$ cat src/rtl/axil_initiator.sv
// axil_initiator
// ----------------------------------------------------------------------------
// Bridges a single-beat valid/ready register command port onto an AXI4-Lite
// initiator port (m_ctrl_*), and returns each outcome on a response port.
// Only one transaction is in flight at a time.
//
// Optional feature macro: AXIL_INIT_TIMEOUT_EN
//   Defined     : a watchdog bounds the wait in WRESP/RDATA. When it expires,
//                 the block returns a synthesized SLVERR response with
//                 rsp_timeout = 1. The late B/R beat is drained and discarded
//                 before the next command is accepted.
//   Not defined : WRESP/RDATA wait indefinitely and rsp_timeout is tied to 0.
//
// Ports
//   clk, reset                  single clock, synchronous active-high reset
//   cmd_*                       command in (valid/ready, write, addr, wdata,
//                               wstrb, prot)
//   rsp_*                       response out (valid/ready, write, rdata,
//                               resp, timeout)
//   m_ctrl_aw*/w*/b*/ar*/r*     AXI4-Lite initiator channels
// ----------------------------------------------------------------------------
module axil_initiator #(
  parameter int ADDR_W  = 32,
  parameter int DATA_W  = 32,
  parameter int TIMEOUT = 256
) (
  input  logic                clk,
  input  logic                reset,
  // command port
  input  logic                cmd_valid,
  output logic                cmd_ready,
  input  logic                cmd_write,
  input  logic [ADDR_W-1:0]   cmd_addr,
  input  logic [DATA_W-1:0]   cmd_wdata,
  input  logic [DATA_W/8-1:0] cmd_wstrb,
  input  logic [2:0]          cmd_prot,
  // response port
  output logic                rsp_valid,
  input  logic                rsp_ready,
  output logic                rsp_write,
  output logic [DATA_W-1:0]   rsp_rdata,
  output logic [1:0]          rsp_resp,
  output logic                rsp_timeout,
  // AXI4-Lite write address
  output logic                m_ctrl_awvalid,
  input  logic                m_ctrl_awready,
  output logic [ADDR_W-1:0]   m_ctrl_awaddr,
  output logic [2:0]          m_ctrl_awprot,
  // AXI4-Lite write data
  output logic                m_ctrl_wvalid,
  input  logic                m_ctrl_wready,
  output logic [DATA_W-1:0]   m_ctrl_wdata,
  output logic [DATA_W/8-1:0] m_ctrl_wstrb,
  // AXI4-Lite write response
  input  logic                m_ctrl_bvalid,
  output logic                m_ctrl_bready,
  input  logic [1:0]          m_ctrl_bresp,
  // AXI4-Lite read address
  output logic                m_ctrl_arvalid,
  input  logic                m_ctrl_arready,
  output logic [ADDR_W-1:0]   m_ctrl_araddr,
  output logic [2:0]          m_ctrl_arprot,
  // AXI4-Lite read data
  input  logic                m_ctrl_rvalid,
  output logic                m_ctrl_rready,
  input  logic [DATA_W-1:0]   m_ctrl_rdata,
  input  logic [1:0]          m_ctrl_rresp
);

  localparam int STRB_W = DATA_W / 8;

  // An illegally parameterised instance never accepts a command, so a bad
  // configuration shows up as a stalled command port instead of corrupt beats.
  localparam bit CFG_OK = ((DATA_W == 32) || (DATA_W == 64)) && (TIMEOUT >= 2);

  typedef enum logic [2:0] {
    IDLE  = 3'd0,
    WADDR = 3'd1,
    WRESP = 3'd2,
    RADDR = 3'd3,
    RDATA = 3'd4,
    RSP   = 3'd5
  } state_t;

  state_t state_reg, state_next;

  // request-side registers
  logic [ADDR_W-1:0] addr_reg;
  logic [2:0]        prot_reg;
  logic [DATA_W-1:0] wdata_reg;
  logic [STRB_W-1:0] wstrb_reg;
  logic              awvalid_reg;
  logic              wvalid_reg;
  logic              arvalid_reg;
  logic              aw_done_reg;
  logic              w_done_reg;

  // response-side registers
  logic              rsp_write_reg;
  logic [DATA_W-1:0] rsp_rdata_reg;
  logic [1:0]        rsp_resp_reg;

  // handshakes
  logic cmd_fire;
  logic aw_fire;
  logic w_fire;
  logic ar_fire;
  logic aw_ok;
  logic w_ok;
  logic b_take;
  logic r_take;

  // watchdog interface (constant in the default build)
  logic wd_expire;
  logic drain_any;

  assign cmd_fire = cmd_valid && cmd_ready;
  assign aw_fire  = awvalid_reg && m_ctrl_awready;
  assign w_fire   = wvalid_reg && m_ctrl_wready;
  assign ar_fire  = arvalid_reg && m_ctrl_arready;
  // a channel counts as done if it completed earlier or completes this cycle
  assign aw_ok    = aw_done_reg || aw_fire;
  assign w_ok     = w_done_reg || w_fire;
  // B/R taken as the real response only in their wait states; beats seen
  // while draining are discarded by the watchdog logic
  assign b_take   = (state_reg == WRESP) && m_ctrl_bvalid;
  assign r_take   = (state_reg == RDATA) && m_ctrl_rvalid;

  assign cmd_ready = CFG_OK && (state_reg == IDLE) && !reset && !drain_any;

`ifdef AXIL_INIT_TIMEOUT_EN
  localparam int CNT_W = $clog2(TIMEOUT + 1);

  logic [CNT_W-1:0] wd_cnt_reg;
  logic             bdrain_reg;
  logic             rdrain_reg;
  logic             rsp_timeout_reg;
  logic             waiting;

  assign waiting   = ((state_reg == WRESP) && !m_ctrl_bvalid) ||
                     ((state_reg == RDATA) && !m_ctrl_rvalid);
  // wd_cnt_reg is 0 in the first cycle of the wait state, so it reads
  // TIMEOUT-1 in the TIMEOUT-th cycle spent waiting
  assign wd_expire = waiting && (wd_cnt_reg == CNT_W'(TIMEOUT - 1));
  assign drain_any = bdrain_reg || rdrain_reg;

  assign m_ctrl_bready = (state_reg == WRESP) || bdrain_reg;
  assign m_ctrl_rready = (state_reg == RDATA) || rdrain_reg;
  assign rsp_timeout   = rsp_timeout_reg;

  always_ff @(posedge clk) begin
    if (reset) begin
      wd_cnt_reg <= '0;
      bdrain_reg <= 1'b0;
      rdrain_reg <= 1'b0;
    end else begin
      // every entry into WRESP/RDATA comes from another state, so clearing
      // outside them restarts the count on entry
      if ((state_reg == WRESP) || (state_reg == RDATA)) begin
        wd_cnt_reg <= wd_cnt_reg + 1'b1;
      end else begin
        wd_cnt_reg <= '0;
      end

      // drains cannot overlap a wait state since no command is accepted
      // while a drain is pending
      if (wd_expire && (state_reg == WRESP)) begin
        bdrain_reg <= 1'b1;
      end else if (bdrain_reg && m_ctrl_bvalid) begin
        bdrain_reg <= 1'b0;
      end

      if (wd_expire && (state_reg == RDATA)) begin
        rdrain_reg <= 1'b1;
      end else if (rdrain_reg && m_ctrl_rvalid) begin
        rdrain_reg <= 1'b0;
      end
    end
  end
`else
  assign wd_expire     = 1'b0;
  assign drain_any     = 1'b0;
  assign m_ctrl_bready = (state_reg == WRESP);
  assign m_ctrl_rready = (state_reg == RDATA);
  assign rsp_timeout   = 1'b0;
`endif

  // --------------------------------------------------------------------------
  // FSM
  // --------------------------------------------------------------------------
  always_ff @(posedge clk) begin
    if (reset) begin
      state_reg <= IDLE;
    end else begin
      state_reg <= state_next;
    end
  end

  always_comb begin
    state_next = state_reg;
    case (state_reg)
      IDLE: begin
        if (cmd_fire) begin
          state_next = cmd_write ? WADDR : RADDR;
        end
      end
      WADDR: begin
        if (aw_ok && w_ok) begin
          state_next = WRESP;
        end
      end
      WRESP: begin
        if (b_take || wd_expire) begin
          state_next = RSP;
        end
      end
      RADDR: begin
        if (ar_fire) begin
          state_next = RDATA;
        end
      end
      RDATA: begin
        if (r_take || wd_expire) begin
          state_next = RSP;
        end
      end
      RSP: begin
        if (rsp_ready) begin
          state_next = IDLE;
        end
      end
      default: state_next = IDLE;
    endcase
  end

  // --------------------------------------------------------------------------
  // Request channels and response capture
  // --------------------------------------------------------------------------
  always_ff @(posedge clk) begin
    if (reset) begin
      addr_reg      <= '0;
      prot_reg      <= '0;
      wdata_reg     <= '0;
      wstrb_reg     <= '0;
      awvalid_reg   <= 1'b0;
      wvalid_reg    <= 1'b0;
      arvalid_reg   <= 1'b0;
      aw_done_reg   <= 1'b0;
      w_done_reg    <= 1'b0;
      rsp_write_reg <= 1'b0;
      rsp_rdata_reg <= '0;
      rsp_resp_reg  <= '0;
`ifdef AXIL_INIT_TIMEOUT_EN
      rsp_timeout_reg <= 1'b0;
`endif
    end else begin
      if (cmd_fire) begin
        addr_reg    <= cmd_addr;
        prot_reg    <= cmd_prot;
        aw_done_reg <= 1'b0;
        w_done_reg  <= 1'b0;
        if (cmd_write) begin
          wdata_reg   <= cmd_wdata;
          wstrb_reg   <= cmd_wstrb;
          awvalid_reg <= 1'b1;
          wvalid_reg  <= 1'b1;
        end else begin
          arvalid_reg <= 1'b1;
        end
      end

      // each valid drops on its own handshake edge
      if (aw_fire) begin
        awvalid_reg <= 1'b0;
        aw_done_reg <= 1'b1;
      end
      if (w_fire) begin
        wvalid_reg <= 1'b0;
        w_done_reg <= 1'b1;
      end
      if (ar_fire) begin
        arvalid_reg <= 1'b0;
      end

      if (b_take) begin
        rsp_write_reg <= 1'b1;
        rsp_rdata_reg <= '0;
        rsp_resp_reg  <= m_ctrl_bresp;
`ifdef AXIL_INIT_TIMEOUT_EN
        rsp_timeout_reg <= 1'b0;
`endif
      end else if (r_take) begin
        rsp_write_reg <= 1'b0;
        rsp_rdata_reg <= m_ctrl_rdata;
        rsp_resp_reg  <= m_ctrl_rresp;
`ifdef AXIL_INIT_TIMEOUT_EN
        rsp_timeout_reg <= 1'b0;
`endif
      end
`ifdef AXIL_INIT_TIMEOUT_EN
      else if (wd_expire) begin
        rsp_write_reg   <= (state_reg == WRESP);
        rsp_rdata_reg   <= '0;
        rsp_resp_reg    <= 2'b10;
        rsp_timeout_reg <= 1'b1;
      end
`endif
    end
  end

  assign m_ctrl_awvalid = awvalid_reg;
  assign m_ctrl_awaddr  = addr_reg;
  assign m_ctrl_awprot  = prot_reg;
  assign m_ctrl_wvalid  = wvalid_reg;
  assign m_ctrl_wdata   = wdata_reg;
  assign m_ctrl_wstrb   = wstrb_reg;
  assign m_ctrl_arvalid = arvalid_reg;
  assign m_ctrl_araddr  = addr_reg;
  assign m_ctrl_arprot  = prot_reg;

  assign rsp_valid = (state_reg == RSP);
  assign rsp_write = rsp_write_reg;
  assign rsp_rdata = rsp_rdata_reg;
  assign rsp_resp  = rsp_resp_reg;

endmodule

$ cat config.mk
export PLATFORM = asap7
export DESIGN_NAME = axil_initiator
export DESIGN_NICKNAME = d
export VERILOG_FILES = /design/src/rtl/axil_initiator.sv
export SDC_FILE = /design/constraint.sdc
export NUM_CORES = 1
export LEC_CHECK = 0
export ABC_CLOCK_PERIOD_IN_PS = 348
export BUFFER_PORTS_ARGS = -buffer_cell BUFx4_ASAP7_75t_R
export CAP_MARGIN = 5
export CORE_AREA = 1.5 1.5 13.3 13.5
export CORNER = BC
export DETAILED_ROUTE_END_ITERATION = 8
export DIE_AREA = 0 0 14.8 15
export GPL_ROUTABILITY_DRIVEN = 0
export HOLD_SLACK_MARGIN = 12.0
export PLACE_DENSITY = 0.9
export SETUP_SLACK_MARGIN = 30.0
export SYNTH_ARGS = -nofsm -noshare
export SYNTH_HDL_FRONTEND = slang
export SYNTH_SLANG_ARGS = --single-unit
$ cat constraint.sdc
# times in ps, capacitances in fF
create_clock -name clk -period 348 [get_ports clk]
set_clock_uncertainty 20 [all_clocks]
set_input_delay 69.6 -clock clk [delete_from_list [all_inputs] [get_ports clk]]
set_output_delay 69.6 -clock clk [all_outputs]
set_load 0.5 [all_outputs]
# Word-level counts from Yosys, hierarchy flattened
# Index checks and enable logic that the tools add are counted.
[totals] ff_bits=114 output_inout_bits=149 wordCells=62
[op_classes] n_eq_ne=11 mux=15 bitwise=1 n_reduce_logical=22
[op_table] operator="$mux 3" n=6
[op_table] operator="$pmux 3 s6" n=1
[op_table] operator="$logic_and 1x1->1" n=8
[op_table] operator="$reduce_or 2->1" n=4
[op_table] operator="$eq 3x2->1 const B" n=2
[op_table] operator="$eq 3x3->1 const B" n=2
[op_table] operator="$mux 2" n=3
[op_table] operator="$ne 2x1->1 const B" n=3
[op_table] operator="$ne 2x2->1 const B" n=3
[op_table] operator="$reduce_and 6->1" n=1
[op_table] operator="$reduce_bool 2->1" n=3
[op_table] operator="$mux 1" n=5
[op_table] operator="$reduce_and 2->1" n=2
[op_table] operator="$eq 3x1->1 const B" n=1
[op_table] operator="$logic_not 3->1" n=1
[op_table] operator="$logic_or 1x1->1" n=2
[op_table] operator="$logic_not 1->1" n=1
[op_table] operator="$not 1->1" n=1

# Longest topological paths before layout
# Gate-level depths: netlist of run 1.
[depth] ltp_word=5 mapped_depth=9

# Worst setup path after synthesis of run 1
# Ideal clock, no wire load.
[synth_path] path_kind="input -> register" start="input port reset" end="register wdata_reg[16] (netlist: m_ctrl_wdata[16])" setup_ps=15.2 t_arrival_ps=200.5 path_slack_ps=112.3 path_stages=8 n_path_buf=3 cell_sequence="BUFx6f > INVx3 > AND4x2 > AND2x4 > BUFx6f > BUFx6f > AO21x1 > OA211x2"
[synth_between] elab_chain_cells=4
[synth_lines] element="start, declared" line_no="28" text="input logic reset,"
[synth_lines] element="$logic_not 1->1" line_no="129" text="assign cmd_ready = CFG_OK && (state_reg == IDLE) && !reset && !drain_any;"
[synth_lines] element="$logic_and 1x1->1" line_no="129"
[synth_lines] element="named net cmd_ready" line_no="31" text="output logic cmd_ready,"
[synth_lines] element="$logic_and 1x1->1" line_no="117" text="assign cmd_fire = cmd_valid && cmd_ready;"
[synth_lines] element="$reduce_and 2->1 (no source line)"
[synth_lines] element="end signal, assigned" line_no="263" text="wdata_reg <= cmd_wdata;"
[synth_lines] element="end, declared" line_no="90" text="logic [DATA_W-1:0] wdata_reg;"
# The timed path passes the listed nets, and every way through them passes these cells.
# A chain may end at the register's enable or synchronous reset.

# Final worst setup path of run 1
[layout_path] start="input port reset" end="register wdata_reg[4] (netlist: m_ctrl_wdata[4])"
[layout_between] elab_chain_cells=4
[layout_lines] element="$logic_not 1->1" line_no="129"
[layout_lines] element="$logic_and 1x1->1" line_no="129"
[layout_lines] element="$logic_and 1x1->1" line_no="117"
[layout_lines] element="$reduce_and 2->1 (no source line)"
# Parallel ways exist; a longest one is shown, timed or not.

==> impl_results.md, run 1 <==
- Share of flip-flops with an asynchronous set or reset: 0%
- Slew at the pin closest to its max-slew limit: approximately 170 ps
- Final count of hold timing violations: 0
- Top_reg_cell synth: DFFHQNx1
- Final Core Density: 77.6%
- Sequential group share of total power: 33.0%
- Filler cell count: 500
- Worst Setup SP: reset
- Warning count from the yosys run: 1
- Post-route worst setup slack: 61.5 ps
- Master of the slowest instance on the critical path: NAND2x1
- Slew Viols, Final: 0
- Drt pass-1 iters: 4
- Post-synthesis register bit count: 114
- Power Internal: 1.67 mW
- Clock latency on the worst-skew pair: 62 ps
- P&R area growth vs syn: 53.3%
- Worst rel slew slack: 45.8%
- Status: complete, no violations
- Max-capacitance violation count: 0
- Path type of the worst min-delay path: in2reg
- Library cell with the largest summed area after synthesis: DFFHQNx1
- Number of levels in the clock H-tree: 4
- WHS Path Cells: 2
- Netlist area before placement: 70.8 um^2
- Number of placement rows: 44
- Via Count: 6410
- Total gr overflow: 0
- Worst Hold Path EP: rsp_rdata[18]
- Category of the worst setup path launch point: input pin
- Worst r2r dst: m_ctrl_wdata[4]
- 1st-iter DRT viols: 152
- Diodes inserted: 0
- Leak: 72.6 nW
- Die span in x: 14.8 um
- Overall routing resource usage: ~11%
- Share of power burned in the clock network: 30.6%
- Top cell family by delay on the critical path: simple AND/OR/NAND/NOR gates
- Yosys top cell area share: 47.0%
- Effective utilization at floorplan: 50.6%
- Highest ir drop seen on vdd: around 6.4 mV
- Total I/O pin count: between 200 and 300
- Average cell area after synthesis: 0.124 um^2
- Root Buffer: BUFx4
- Pre-CTS setup slack: 15.6 ps
- Count of buffers inserted at the top-level ports: between 200 and 300
- Number of sinks driven by the clock tree: 114
- Critical path buffer and inverter count: 3
- Synth cell count leaders: 115 x INVx1, 114 x DFFHQNx1, 76 x AO21x1
- Number of different library cells in the post-synthesis netlist: 27
- Share of total power consumed by net switching: 25.6%
- Data arrival time of the critical path: 320 ps
- Worst-path cell chain: BUFx2, BUFx4, INVx3, AND4x2, AND2x4, NAND2x1, OA211x2
- Post-route DRC violation count: 0
- Pin count of the biggest net entering global routing: 48
- DP Wirelength: 1510 um
- Number of global-route vias before repair: 6051
- Maximum buffer depth of the clock tree: 2
- Cells taking the most area after synthesis: DFFHQNx1 47%, OA211x2 12%, AO21x1 9.4%, INVx1 7.1%, BUFx2 6.5%
- Leading cell type by number of instances after synthesis: INVx1
- Fraction of final layout cells sized beyond drive strength 1: 58.6%
- Number of standard cells in the final layout excluding fillers: 985
- Setup total negative slack: 0 ps
- TritonCTS clock tree: done
- Maximum frequency from static timing analysis: about 3500 MHz
- Critical path data required time: 381 ps
- Share of the cycle needed by the critical path after routing: 82.3%
- Wire length of the first global-routing pass: around 3200 um
- Die ar.: 222 um^2
- Y dimension of the die: 15 um
- Routed length per instance: 2.17 um
- Top fanout value on the critical path: 36
- CP peak stage delay: around 64 ps
- Number of clock buffers inserted by TritonCTS: 17
- Layout net count: between 1000 and 1500
- Sequential fraction of the synthesis area: 47.0%
- Pwr per Cell Area: 20700 nW/um^2
- Number of cell instances on the worst register-to-register path: 4
- Number of instances in the synthesized netlist: 569
- Number of nets in the synthesized netlist: 686
- Switching pwr: 575 uW
- Startpoint of the lowest-slack hold path: m_ctrl_rdata[18]
- # setup viols final: 0
- Post-detailed-route via-to-cell ratio: approximately 6.5
- Endpoint kind of the worst setup timing path: register
- Crit Reg-Reg Startpoint: state_reg[2]
- Crit Path Category: in2reg
- Min Clock Period, post-route: approximately 290 ps
- Unrepaired setup endpoints after global routing: no
- Final Hold Slack: between 15 and 20 ps
- Worst reg-to-reg setup slack: between 60 and 70 ps
- Clock-pin transition on the worst setup and hold timing paths: approximately 10 ps
- Share of power burned in combinational logic: 36.4%
- Core area: 140 um^2
- ANT nets after route: 0
- Inst Count DP: 849
- Final Routed Wirelength: 2140 um
kinds of logic after synthesis:
| family | after synthesis | synth area share [%] |
|---|---|---|
| AO/OA/AOI/OAI | 199 | 29.1 |
| buffers and inverters | 193 | 15.8 |
| AND/OR/NAND/NOR | 62 | 8.05 |
| flip-flops | 114 | 47.0 |
| other | 1 | 0.0618 |
routing by layer:
metal | global-route usage (%) | up-vias | wire length [um]
M3 | 22.1 | 544 | 1030
M4 | 7.06 | 161 | 305
M2 | 21.1 | 3258 | 665
M1 | - | 2447 | -
M6 | 0 | 0 | 0
M7 | 0 | - | 0
M5 | 5.19 | 0 | 137
power groups by stage:
| stage | clock network (mW) | registers (mW) | logic [mW] |
|---|---|---|---|
| finish | 0.687 | 0.743 | 0.819 |
| global route | 0.709 | 0.748 | 0.853 |
| CTS | 0.689 | 0.743 | 0.809 |
| detailed placement | 0 | 0.757 | 0.787 |
| global placement | 0 | 0.756 | 0.774 |
| floorplan | 0 | 0.744 | 0.502 |
cell type report:
type,instances,area [um^2],share of cell area (%)
Tie cell,1,0.0437,0.0403
Clock inverter,3,0.248,0.228
Inverter,117,5.18,4.77
Timing Repair Buffer,373,35.1,32.3
Multi-Input combinational cell,261,26.3,24.3
Tap cell,88,2.57,2.36
Clock buffer,28,5.83,5.37
Sequential cell,114,33.2,30.6
metrics by stage:
step	area (um^2)	total power [mW]
final	109	2.25
after global routing	109	2.31
after CTS	106	2.24
after detailed placement	94.8	1.54
after global placement	94.8	1.53
after floorplan	70.8	1.25
how the worst max path moves through the flow:
stage | slack, ps | endpoint | cells past startpoint
6_report | 62 | m_ctrl_wdata[4] | 7
4_1_cts | 66 | m_ctrl_rready | 3
5_1_grt | 57 | m_ctrl_rready | 3
3_3_place_gp | 20 | m_ctrl_wdata[2] | 6
3_5_place_dp | 16 | m_ctrl_wdata[2] | 6
2_1_floorplan | 112 | m_ctrl_wdata[16] | 8
placed cells by master (no fill, tap or decap), types with 2 or more instances in the layout:
master,n
AOI211x1,2
OAI21x1,2
NOR2x1,6
BUFx3,2
OA22x2,3
BUFx24,2
NAND2x1,39
BUFx10,16
OR2x2,2
BUFx6f,2
BUFx4,265
AOI21x1,5
AO21x1,76
AND3x1,6
OR4x1,2
BUFx2,106
BUFx12,5
BUFx4f,3
DFFHQNx1,114
INVx1,115
OA211x2,72
INVx3,4
OA21x2,39
repair_timing:
action                                 in CTS  in global routing
endpoints found under the hold margin      68                 40
hold buffers                               65                 40
setup buffers                               0                  0
resized for setup                           0                  0
(Power assumes the default switching activity.)
==> inputs of run 2 (changes only) <==
==> config.mk (replaced) <==
export PLATFORM = asap7
export DESIGN_NAME = axil_initiator
export DESIGN_NICKNAME = d
export VERILOG_FILES = /design/src/rtl/axil_initiator.sv
export SDC_FILE = /design/constraint.sdc
export NUM_CORES = 1
export LEC_CHECK = 0
export ABC_CLOCK_PERIOD_IN_PS = 270
export BUFFER_PORTS_ARGS = -buffer_cell BUFx4_ASAP7_75t_R
export CAP_MARGIN = 5
export CORE_AREA = 1.5 1.5 13.8 14
export CORNER = BC
export DETAILED_ROUTE_END_ITERATION = 8
export DIE_AREA = 0 0 15.3 15.5
export GPL_ROUTABILITY_DRIVEN = 0
export HOLD_SLACK_MARGIN = 12.0
export PLACE_DENSITY = 0.85
export SETUP_SLACK_MARGIN = 30.0
export SYNTH_ARGS = -nofsm -noshare
export SYNTH_HDL_FRONTEND = slang
export SYNTH_SLANG_ARGS = --single-unit
==> constraint.sdc (replaced) <==
# times in ps, capacitances in fF
create_clock -name clk -period 270 [get_ports clk]
set_clock_uncertainty 20 [all_clocks]
set_input_delay 54 -clock clk [delete_from_list [all_inputs] [get_ports clk]]
set_output_delay 54 -clock clk [all_outputs]
set_load 0.5 [all_outputs]
==> run 2 against run 1 <==
  * Register-to-register slack worse by 30 ps
  * Non-clock buffer count up 130
  * Global-route usage grew 0.28 points
  * Clock power up 38%
  * Sequential share of layout area decreased by 2.7 points
  * Count of clock-buffer cells in the layout shrank 2
  * Setup slack worse by 32 ps
  * Critical path type is now reg2out
  * Largest power group unchanged
  * Highest routed layer unchanged
==> impl_results.md, run 2 (synthesis results as in run 1) <==
- Diodes inserted: 0
- Root Buffer: BUFx4
- Wire length of the first global-routing pass: 3500 um
- P&R area growth vs syn: 68.4%
- Worst rel slew slack: 61.7%
- Startpoint of the lowest-slack hold path: m_ctrl_bresp[0]
- Category of the worst setup path launch point: register
- Final Core Density: between 80 and 90%
- Endpoint kind of the worst setup timing path: output pin
- Fraction of final layout cells sized beyond drive strength 1: 64.5%
- Min Clock Period, post-route: ~240 ps
- Maximum buffer depth of the clock tree: 2
- Number of placement rows: 45
- Clock latency on the worst-skew pair: 62 ps
- Layout net count: 1132
- Worst reg-to-reg setup slack: 38 ps
- Finished Cell Area: approximately 120 um^2
- Total I/O pin count: 266
- Share of the cycle needed by the critical path after routing: roughly nine tenths
- Worst Hold Path EP: rsp_resp[0]
- # setup viols final: 0
- Final Hold Slack: 14.2 ps
- Max-capacitance violation count: 0
- Unrepaired setup endpoints after global routing: yes
- Setup total negative slack: 0 ps
- Highest ir drop seen on vdd: 7.65 mV
- WL M3: ~1200 um
- Status: complete, no violations
- Die span in x: approximately 15 um
- Cell area after placement: between 90 and 100 um^2
- Die ar.: 237 um^2
- Drt pass-1 iters: 4
- Data arrival time of the critical path: around 170 ps
- Top fanout value on the critical path: 4
- Post-route DRC violation count: 0
- Routed M4 length: between 300 and 400 um
- Final Routed Wirelength: ~2400 um
- Crit Path Category: reg2out
- Area taken by flip-flops and latches: 33.3 um^2
- Worst r2r dst: m_ctrl_wdata[28]
- WHS Path Cells: 3
- Y dimension of the die: 15.5 um
- Critical path data required time: 196 ps
- Clock-pin transition on the worst setup and hold timing paths: about 10 ps
- DP Wirelength: 1520 um
- Via Count: 7076
- Total gr overflow: 0
- Path type of the worst min-delay path: in2reg
- Maximum frequency from static timing analysis: 4160 MHz
- Number of levels in the clock H-tree: 4
- Commonest non-fill, non-tap cell in the layout: BUFx4
- Overall routing resource usage: 11.6%
- Number of clock buffers inserted by TritonCTS: 17
- Leak: 80.5 nW
- Top sig layer: M5
- Final count of hold timing violations: 0
- Pin count of the biggest net entering global routing: 77
- 1st-iter DRT viols: 138
- Slew at the pin closest to its max-slew limit: 122 ps
- Top library cells by usage in the layout, fill and taps aside: 263 x BUFx4, 218 x BUFx2, 114 x INVx1
- Effective utilization at floorplan: around 48%
- Overall power consumption: 3.06 mW
- Post-detailed-route via-to-cell ratio: 6.33
- ANT nets after route: 0
- Number of cell instances on the worst register-to-register path: 6
- Crit Reg-Reg Startpoint: state_reg[0]
- Number of sinks driven by the clock tree: 114
- Routed length per instance: 2.14 um
- Pwr per Cell Area: 25700 nW/um^2
- Core area: 149 um^2
- Sum of routed wire segments on M2: roughly 700 um
- Slew Viols, Final: 0
- Count of buffers inserted at the top-level ports: ~260
- Number of global-route vias before repair: 6783
- TritonCTS clock tree: done
- Area occupied by multi-input gates: 26.6 um^2
- Filler cell count: 519
==> run 2: cell count changes in the layout (fill, tap and decap cells not counted), moves of 2 or more <==
cell	before	now
BUFx6f	2	4
INVx3	4	6
DFFHQNx1	114	111
BUFx2	106	218
BUFx24	2	4
BUFx4	265	263
DFFHQNx2	0	3
BUFx3	2	17
BUFx12	5	3
==> run 2: where the power goes <==
part           switching [mW]  leakage (nW)  internal, mW
clock network           0.297          6.27         0.651
registers              0.0649          18.7         0.891
logic                   0.433          55.6         0.727
total                   0.795          80.5          2.27
==> run 2: through the flow <==
stage	setup slack, ps	cells
6_report	29.6	1118
5_1_grt	24.7	1118
4_1_cts	29.2	1080
3_5_place_dp	17.8	856
3_3_place_gp	20.3	856
2_1_floorplan	49.9	569
==> run 2: cell type report <==
type | instances | share of cell area [%]
clock buffer | 26 | 5.08
clock inverter | 6 | 0.428
inverter | 117 | 4.35
multi-input combinational | 261 | 22.3
sequential | 114 | 27.9
tap | 90 | 2.20
tie | 1 | 0.0367
timing repair buffer | 503 | 37.7
==> run 2: what timing repair did <==
| item | 4_1_cts | 5_1_grt |
|---|---|---|
| resized for setup | 8 | 2 |
| setup buffers | 11 | 1 |
| endpoints found under the hold margin | 113 | 19 |
| pin swaps | 2 | 1 |
| endpoints found under the setup margin | 4 | 20 |
| hold buffers | 181 | 37 |
==> run 2: metal layers <==
metal  GRT usage [%]  vias up
M7                 0        -
M6                 0        0
M5              5.19        0
M4              6.70      163
M3              23.7      603
M2              21.0     3602
M1                 -     2708
==> run 2: critical path, stage by stage (launching register included) <==
cell and delay, ps:
DFFHQNx2 51, BUFx6f 18, NAND2x2 8, NOR2x1 12, BUFx4f 15
==> run 2: how the worst max path moves through the flow <==
| stage | start | to | slack, ps |
|---|---|---|---|
| floorplan | reset | m_ctrl_wdata[16] | 50 |
| global placement | reset | m_ctrl_wdata[17] | 20 |
| detailed placement | reset | m_ctrl_wdata[17] | 18 |
| CTS | state_reg[2] | m_ctrl_bready | 29 |
| global route | state_reg[2] | m_ctrl_bready | 25 |
| finish | state_reg[2] | m_ctrl_bready | 30 |
==> inputs of run 3 (changes only) <==
==> config.mk (replaced) <==
export PLATFORM = asap7
export DESIGN_NAME = axil_initiator
export DESIGN_NICKNAME = d
export VERILOG_FILES = /design/src/rtl/axil_initiator.sv
export SDC_FILE = /design/constraint.sdc
export NUM_CORES = 1
export LEC_CHECK = 0
export ABC_CLOCK_PERIOD_IN_PS = 270
export CAP_MARGIN = 5
export CORE_AREA = 1.5 1.5 12.6 12.8
export CORNER = BC
export DETAILED_ROUTE_END_ITERATION = 8
export DIE_AREA = 0 0 14.1 14.3
export DONT_BUFFER_PORTS = 1
export GPL_ROUTABILITY_DRIVEN = 0
export HOLD_SLACK_MARGIN = 12.0
export PLACE_DENSITY = 0.8
export SETUP_SLACK_MARGIN = 30.0
export SYNTH_ARGS = -nofsm -noshare
export SYNTH_HDL_FRONTEND = slang
export SYNTH_SLANG_ARGS = --single-unit
export TNS_END_PERCENT = 1
==> run 3 against run 2 <==
  * The run now ends with hold timing unresolved
  * Global-route usage fell by 1.7 points
  * Design area fell by 22%
  * Setup slack got worse by 3.6 ps
  * Via count fell by 14%
  * Non-clock buffer count fell by 225
  * Register-to-register slack got worse by 12 ps
  * Routed wire length fell by 15%
  * Cell count fell by 21%
  * Combinational power fell by 37%
  * Count of clock-buffer cells in the layout rose by 3
  * Largest power group is now registers
  * Highest routed layer unchanged
==> impl_results.md, run 3 (synthesis results as in run 1) <==
- Area taken by flip-flops and latches: 33.3 um^2
- Core area: 123 um^2
- Final Routed Wirelength: 2020 um
- Worst-path cell chain: AND4x2, AND2x4, BUFx6f, AO21x1, OA211x2
- Worst rel slew slack: between 20% and 30%
- Worst reg-to-reg setup slack: 26 ps
- 1st-iter DRT viols: 136
- WL M3: between 900 and 1000 um
- Endpoint kind of the worst setup timing path: register
- Y dimension of the die: 14.3 um
- Slew Viols, Final: 0
- Total I/O pin count: 266
- Die ar.: ~200 um^2
- Number of placement rows: 41
- Root Buffer: BUFx4
- P&R area growth vs syn: 31.6%
- Number of global-route vias before repair: approximately 5000
- Share of the cycle needed by the critical path after routing: 90.4%
- Critical path buffer and inverter count: 1
- Diodes inserted: 0
- Clock-pin transition on the worst setup and hold timing paths: 10 ps
- Number of standard cells in the final layout excluding fillers: 883
- Critical path data required time: 300 ps
- Number of cell instances on the worst register-to-register path: 5
- TritonCTS clock tree: done
- Clock latency on the worst-skew pair: 61 ps
- Sum of routed wire segments on M2: 573 um
- Finished Cell Area: 93.1 um^2
- Routed M4 length: 329 um
- Path type of the worst min-delay path: in2reg
- Highest ir drop seen on vdd: about 16 mV
- Count of buffers inserted at the top-level ports: 0
- Pwr per Cell Area: 26500 nW/um^2
- Effective utilization at floorplan: 57.8%
- Number of sinks driven by the clock tree: 114
- Maximum buffer depth of the clock tree: 2
- Via Count: 6117
- Total gr overflow: 0
- Failing checks: hold timing
- Max-capacitance violation count: 0
- Final Hold Slack: -7.17 ps
- Layout net count: 907
- Data arrival time of the critical path: 274 ps
- Pre-CTS setup slack: 26.0 ps
- Post-route worst setup slack: 26.0 ps
- Wire length of the first global-routing pass: approximately 2500 um
- Overall routing resource usage: roughly a tenth
- # setup viols final: 0
- Status: finished with violations
- Pin count of the biggest net entering global routing: 77
- Post-CTS Setup Bufs: 0
- Number of clock buffers inserted by TritonCTS: 17
- Critical Path Stages: 5
- Area occupied by multi-input gates: 26.4 um^2
- Fraction of final layout cells sized beyond drive strength 1: 53.9%
- Top cell family by delay on the critical path: simple AND/OR/NAND/NOR gates
- Slew at the pin closest to its max-slew limit: 239 ps
- Master of the slowest instance on the critical path: DFFHQNx2
- DP Wirelength: 1170 um
- Filler cell count: 474
- Top sig layer: M5
- Post-route DRC violation count: 0
- Maximum frequency from static timing analysis: slightly above 4000 MHz
- Die span in x: 14.1 um
- Top library cells by usage in the layout, fill and taps aside: 273 x BUFx2, 115 x INVx1, 113 x DFFHQNx1
- Routed length per instance: 2.29 um
- Final count of hold timing violations: 23
- Post-detailed-route via-to-cell ratio: between 6 and 7
- Category of the worst setup path launch point: register
- Leak: 58.7 nW
- Crit Path Category: reg2reg
- Min Clock Period, post-route: roughly 240 ps
- Unrepaired setup endpoints after global routing: yes
- Number of levels in the clock H-tree: 4
- Cell area after placement: 68.1 um^2
- CP peak stage delay: roughly 55 ps
- Drt pass-1 iters: 5
- ANT nets after route: 0
- Setup total negative slack: 0 ps
- Commonest non-fill, non-tap cell in the layout: BUFx2
- Top fanout value on the critical path: 56
- WHS Path Cells: 2
- Inst Count DP: just under 600
## run 3: worst paths after layout
| path | start | endpoint |
|---|---|---|
| worst max register to register | state_reg[2] | m_ctrl_wvalid |
| worst min register to register | m_ctrl_awvalid | m_ctrl_awvalid |
| worst min-delay path | m_ctrl_rdata[31] | rsp_rdata[31] |
| worst max-delay path | state_reg[2] | m_ctrl_wvalid |
## run 3: layout make-up
| class | count | area share, % |
|---|---|---|
| clock buffer | 29 | 5.53 |
| clock inverter | 1 | 0.0783 |
| inverter | 117 | 5.56 |
| multi-input combinational | 261 | 28.3 |
| sequential | 114 | 35.7 |
| tap | 82 | 2.57 |
| tie | 1 | 0.0470 |
| timing repair buffer | 278 | 22.2 |
## run 3: repair_timing
item	CTS	global route
resized for setup	1	1
hold buffers	123	148
endpoints found under the setup margin	11	54
hold endpoints to repair	114	109
## run 3: routing by layer
metal,vias up,track usage (%)
M1,2256,-
M2,3051,18.6
M3,612,17.7
M4,198,7.73
M5,0,4.95
M6,0,0
M7,-,0
## run 3: stage by stage
step	utilization (%)	total power, mW	hold WS (ps)
2_1_floorplan	-	1.61	24.6
6_report	76.0	2.47	-7.17
4_1_cts	67.2	2.40	-18.1
3_5_place_dp	55.6	1.57	25.9
3_3_place_gp	55.6	1.56	25.4
5_1_grt	76.0	2.53	-11.1
## run 3: where the power goes
group          internal [mW]  switching [mW]  total, mW  leakage [nW]
logic                  0.382           0.352      0.734          35.4
registers              0.891          0.0659      0.957          18.6
clock network          0.513           0.262      0.775          4.78
total                   1.79           0.680       2.47          58.7
